### config.mk
export PLATFORM = ihp-sg13g2
export DESIGN_NAME = pool_window_feeder
export DESIGN_NICKNAME = d
export VERILOG_FILES = /design/src/rtl/pool_pkg.sv /design/src/rtl/pool_window_feeder_strip_buffer.sv /design/src/rtl/pool_window_feeder.sv
export SDC_FILE = /design/constraint.sdc
export NUM_CORES = 2
export LEC_CHECK = 0
export BUFFER_PORTS_ARGS = -buffer_cell sg13g2_buf_2
export CAP_MARGIN = 10
export CORE_ASPECT_RATIO = 0.8
export CORE_MARGIN = 22
export CORE_UTILIZATION = 45
export DETAILED_ROUTE_END_ITERATION = 7
export PLACE_DENSITY = 0.69
export SYNTH_ARGS = -nofsm -noshare
export SYNTH_HDL_FRONTEND = slang
export SYNTH_SLANG_ARGS = --single-unit
### constraint.sdc
create_clock -name clk -period 4.5 [get_ports clk]
set_input_delay 1.125 -clock clk [delete_from_list [all_inputs] [get_ports clk]]
set_output_delay 1.125 -clock clk [all_outputs]
set_load 0.05 [all_outputs]
### src/rtl/pool_pkg.sv
// pool_pkg: feeder state encoding and width helpers shared by the pooling blocks
package pool_pkg;
  typedef enum logic [1:0] {FILL, DRAIN, FILL_DRAIN} state_t;
  function automatic int cw(input int n);
    return n > 1 ? $clog2(n) : 1;
  endfunction
  function automatic int win_px(input int k);
    return k * k;
  endfunction
endpackage

### src/rtl/pool_window_feeder_strip_buffer.sv
// strip_buffer: one strip of pixels, one write port, one registered read port
module strip_buffer import pool_pkg::*; #(
  parameter int W = 16,
  parameter int N = 8,
  parameter int AW = cw(N)
)(
  input  logic          clk,
  input  logic          reset,
  input  logic          we,
  input  logic [AW-1:0] wr_addr,
  input  logic [W-1:0]  wr_data,
  input  logic          re,
  input  logic [AW-1:0] rd_addr,
  output logic [W-1:0]  rd_data
);
  logic [W-1:0] mem [N];
  always_ff @(posedge clk)
    if (we) mem[wr_addr] <= wr_data;
  always_ff @(posedge clk or posedge reset)
    if (reset) rd_data <= '0;
    else if (re) rd_data <= mem[rd_addr];
endmodule

### src/rtl/pool_window_feeder.sv
// pool_window_feeder: buffers KERNAL_SIZE-row strips and replays them window by window
// POOL_FEEDER_PINGPONG_EN selects two strip buffers so filling overlaps draining.
module pool_window_feeder import pool_pkg::*; #(
  parameter int KERNAL_SIZE = 2,
  parameter int DEPTH = 8,
  parameter int DATA_WIDTH = 16,
  parameter int MAP_WIDTH = 8,
  parameter int MAP_HEIGHT = 8
)(
  input  logic                          clk,
  input  logic                          reset,
  input  logic                          in_valid,
  output logic                          in_ready,
  input  logic [DEPTH*DATA_WIDTH-1:0]   neuron_in,
  output logic                          out_valid,
  output logic [KERNAL_SIZE**2-1:0]     count,
  output logic [DEPTH*DATA_WIDTH-1:0]   neuron_out,
  output logic                          frame_done
);
  localparam int K = KERNAL_SIZE, KK = win_px(K), MW = MAP_WIDTH, N = K * MW, S = MAP_HEIGHT / K;
  localparam int DW = DEPTH * DATA_WIDTH, AW = cw(N), IW = cw(N + 1), CW = cw(MW), RW = cw(K), SW = cw(S);
`ifdef POOL_FEEDER_PINGPONG_EN
  localparam int NBUF = 2;
`else
  localparam int NBUF = 1;
`endif
  localparam bit PP = NBUF == 2;
  localparam logic [CW-1:0] COL_MAX = CW'(MW - 1);
  localparam logic [RW-1:0] ROW_MAX = RW'(K - 1);
  localparam logic [SW-1:0] STRIP_MAX = SW'(S - 1);
  localparam logic [IW-1:0] N_I = IW'(N), LAST_I = IW'(N - 1);
  localparam logic [KK-1:0] KK_C = KK'(KK);
  state_t state, state_nxt;
  logic [CW-1:0] col;
  logic [RW-1:0] row;
  logic [SW-1:0] strip;
  logic [IW-1:0] d, rd_idx;
  logic [AW-1:0] wr_addr, rd_addr;
  logic wb, rb, sel, sel_q, acc, strip_done, drain_end, start, issue, last_px;
  logic [DW-1:0] rdata [NBUF];
  assign acc = in_valid && in_ready;
  assign strip_done = acc && col == COL_MAX && row == ROW_MAX;
  assign drain_end = d == N_I;
  assign last_px = rd_idx == LAST_I;
  assign wr_addr = AW'(int'(row) * MW + int'(col));
  // window w, pixel p of the strip: row p/K, column w*K + p%K
  assign rd_addr = AW'((int'(rd_idx) % KK) / K * MW + int'(rd_idx) / KK * K + int'(rd_idx) % K);
  assign neuron_out = (NBUF > 1 && sel_q) ? rdata[NBUF-1] : rdata[0];
  for (genvar i = 0; i < NBUF; i++) begin : g_buf
    strip_buffer #(.W(DW), .N(N), .AW(AW)) u_buf (
      .clk(clk), .reset(reset),
      .we(acc && wb == 1'(i)), .wr_addr(wr_addr), .wr_data(neuron_in),
      .re(issue && sel == 1'(i)), .rd_addr(rd_addr), .rd_data(rdata[i])
    );
  end
  always_ff @(posedge clk or posedge reset)
    if (reset) state <= FILL;
    else state <= state_nxt;
  // in DRAIN with two buffers a completed strip is always waiting behind the active one
  always_comb begin
    state_nxt = state == FILL  ? (start ? (PP ? FILL_DRAIN : DRAIN) : FILL)
              : state == DRAIN ? (drain_end ? (PP ? FILL_DRAIN : FILL) : DRAIN)
              : drain_end      ? (strip_done ? FILL_DRAIN : FILL)
              :                  (strip_done ? DRAIN : FILL_DRAIN);
  end
  always_comb begin
    in_ready = state != DRAIN;
    start = (PP && state == DRAIN && drain_end) ||
            (strip_done && (state == FILL || (state == FILL_DRAIN && drain_end)));
    issue = start || (state != FILL && !drain_end);
    rd_idx = start ? '0 : d;
    sel = !start ? rb : state == DRAIN ? !rb : wb;
  end
  always_ff @(posedge clk or posedge reset)
    if (reset) begin
      col <= '0;
      row <= '0;
      strip <= '0;
      d <= '0;
      wb <= 1'b0;
      rb <= 1'b0;
      sel_q <= 1'b0;
      out_valid <= 1'b0;
      count <= '0;
      frame_done <= 1'b0;
    end else begin
      if (acc) col <= col == COL_MAX ? '0 : col + 1'b1;
      if (acc && col == COL_MAX) row <= row == ROW_MAX ? '0 : row + 1'b1;
      if (issue && last_px) strip <= strip == STRIP_MAX ? '0 : strip + 1'b1;
      wb <= wb ^ (PP && strip_done);
      if (start) rb <= sel;
      if (issue) sel_q <= sel;
      d <= issue ? rd_idx + 1'b1 : '0;
      out_valid <= issue;
      count <= issue ? (count == KK_C ? KK'(1) : count + 1'b1) : '0;
      frame_done <= issue && last_px && strip == STRIP_MAX;
    end
endmodule

==> results.yml <==
timing:
  setup_violations: 0
  rsz0062_at_grt: "no"
  slew_headroom_pct: 52.00
  fanout_violations: 1
  final.setup.tns_ns: 0
  fmax_mhz: 324.1
  fin_crit_sh_pct: 68.57
  timing.final.hold_violations: 0
  drv_slew: 0
  fin_skew_ns: 0.01077
  worstMarginPinSlew_ns: 1.204
  fin_crit_ns: 3.086
logic_synthesis:
  synth_flop_cell: "dfrbpq_1"
  synth-warning-count: 1
  syn_inst: 8144
  avgSynthCellArea_sq_um: 23.90
  synth-seq-cells: 2196
  synth-seq-area-share_pct: 55.27
  ys_types: 41
  syn_area_sq_um: 194700
cts:
  cts_resized: 0
  cts_root_buf: "buf_16"
  clk_latency_ns: 0.44
  clock-sinks: 2196
  clockBufferDepth: 4
  clk_pin_slew_ns: 0.02
  htree_levels: 6
  postCtsHoldBufs: 0
  post-cts-setup-buffers: 0
  tritoncts: "built"
  cts_buffers: 348
setup_path:
  critPathKind: "input pin to flop"
  required_ns: 4.82
  start_kind: "input pin"
  worst-path-max-fanout: 8
  worst-endpoint-arrival_ns: 3.40
  end_kind: "flop"
status:
  run_status: "finished with violations"
  violations: "max-fanout violations"
grt:
  grt_use_metal3_pct: 18.36
  grt_max_degree: 9
  grt_pass1_vias: 74362
  grtUsagemetal4_pct: 0.1772
  gr-total-overflow: 0
  grt_pass1_wl_microns: 612100
  grt_use_total_pct: 10.64
  use_metal2_pct: 24.57
  grt_antenna_before_repair: 19
  grt.busiest_layer: "Metal2"
floorplan:
  dieWidth_microns: 779.3
  dieArea_sq_um: 492800
  rows: 155
  ios: 266
  tapCellCount: 0
  coreArea_sq_um: 430600
  initial_core_util_pct: 45.21
  die_h_microns: 632.3
placed_design:
  dp_hpwl_microns: 319700
  numPortBuffers: 265
  gp_congestion: 0.4932
final_layout:
  area_growth_pct: 15.33
  fin_nets: 11223
  drive_above_1_share_pct: 7.147
  layout_common_cells: "mux2_1 (2310), dfrbpq_1 (2196), tiehi (2048), buf_1 (1115), o21ai_1 (531)"
  final_util_pct: 52.14
  fillers: 22274
  final_common_cell: "mux2_1"
drt:
  drt_pass1_iterations: 5
  wl_per_cell_microns: 37.80
  drc: 0
  first_iter_violations: 3456
  ant_nets: 0
  routed_via_density: 6.230
  route.metal4.wl_microns: 10140
  drt-metal2-wl_microns: 212000
  vias: 69408
  route.metal3.wl_microns: 198600
  routed_wl_microns: 421100
flow_run:
  cap_violations: 0
power:
  finalPower_w: 0.07852
  vdd_drop_max_v: 0.006886
  p_per_area_nw_per_um2: 349.8
  leakagePower_nw: 14500
worst_hold_path:
  hold_class: "flop to flop"
[flip-flops by register name, indices dropped and copies added, names as in the netlist, 2 cells and up]
register and count:
count 4, d 5, g_buf.u_buf.mem 2048, col 3, g_buf.u_buf.rd_data 128, state 2, strip 2
[worst paths after layout]
path | from | endpoint | slack (ns) | cells past startpoint
min in group asynchronous | reset | g_buf[0].u_buf.rd_data[12] | 1.76 | 3
max in group asynchronous | reset | g_buf[0].u_buf.rd_data[71] | 1.86 | 5
worst max register to register | d[3] | g_buf[0].u_buf.rd_data[66] | 1.60 | 10
worst min-delay path | strip[1] | frame_done | 0.28 | 1
worst max-delay path | in_valid | g_buf[0].u_buf.mem[7][50] | 1.41 | 7
worst min register to register | strip[1] | frame_done | 0.28 | 1
[per-stage QoR]
step	setup WS (ns)	instance area [sq um]	instances	hold slack, ns
2_1_floorplan	0.6444	209500	10191	0.2548
3_3_place_gp	0.9321	206600	10742	0.2667
3_5_place_dp	0.8738	206600	10742	0.2681
4_1_cts	1.480	224500	11137	0.2580
5_1_grt	1.365	224500	11137	0.2715
6_report	1.414	224500	11141	0.2783
[per-layer routing]
metal,vias up,part of all wire [%]
Metal3,1398,47
Metal5,-,0.070
Metal2,33092,50
Metal1,34897,-
Metal4,21,2.4
[cell type report]
cell class / count / area (sq um) / share of cell area (%)
Clock buffer: 394 / 17850 / 7.951
Multi-Input combinational cell: 4835 / 71610 / 31.90
Antenna cell: 4 / 21.77 / 0.009698
Tie cell: 2048 / 14860 / 6.621
Sequential cell: 2196 / 107600 / 47.92
Inverter: 183 / 1003 / 0.4469
Timing Repair Buffer: 1480 / 11570 / 5.154
Clock inverter: 1 / 5.443 / 0.002425
[critical path, cell delays in order]
cell and delay, ns:
buf_2 0.08, and3_2 0.20, nand3_1 0.14, nor2_1 0.92, buf_4 0.43, buf_1 0.27, mux2_1 0.22
[where the power goes]
part           internal [W]  switching (W)
Combinational       0.00904        0.00869
Sequential           0.0385        0.00334
Clock                0.0127        0.00627
Total                0.0602         0.0183
[synth_stat cells (all sizes together) (9+ instances only)]
| cell type | number | area, sq um |
|---|---|---|
| nand2b | 321 | 2918 |
| nand3b | 9 | 114.3 |
| inv | 183 | 1003 |
| mux4 | 191 | 7278 |
| nor4 | 11 | 217.7 |
| nand2 | 123 | 907.2 |
| a22oi | 193 | 2094 |
| nor3 | 188 | 1807 |
| a21oi | 182 | 1662 |
| nand4 | 10 | 108.9 |
| buf | 929 | 14460 |
| dfrbpq | 2196 | 107600 |
| nor2 | 296 | 2156 |
| or2 | 67 | 607.8 |
| mux2 | 2310 | 41910 |
| nand3 | 86 | 780.2 |
| and2 | 47 | 428.2 |
| o21ai | 531 | 4817 |
| a21o | 43 | 546.1 |
| a221oi | 195 | 2830 |
[cell families (layout without fill, tap and decap cells)]
group,after synthesis,in the layout,share of synthesized area [%]
AOI/OAI and AO/OA,1144,1144,6.139
xor gates and xnor gates,11,11,0.08203
buffers and inverters,1112,2058,7.943
DFF,2196,2196,55.27
muxes,2501,2501,25.27
other,1,2052,0.003728
and+or+nand+nor,1179,1179,5.295
No activity file was read; power rests on OpenSTA's default activity.
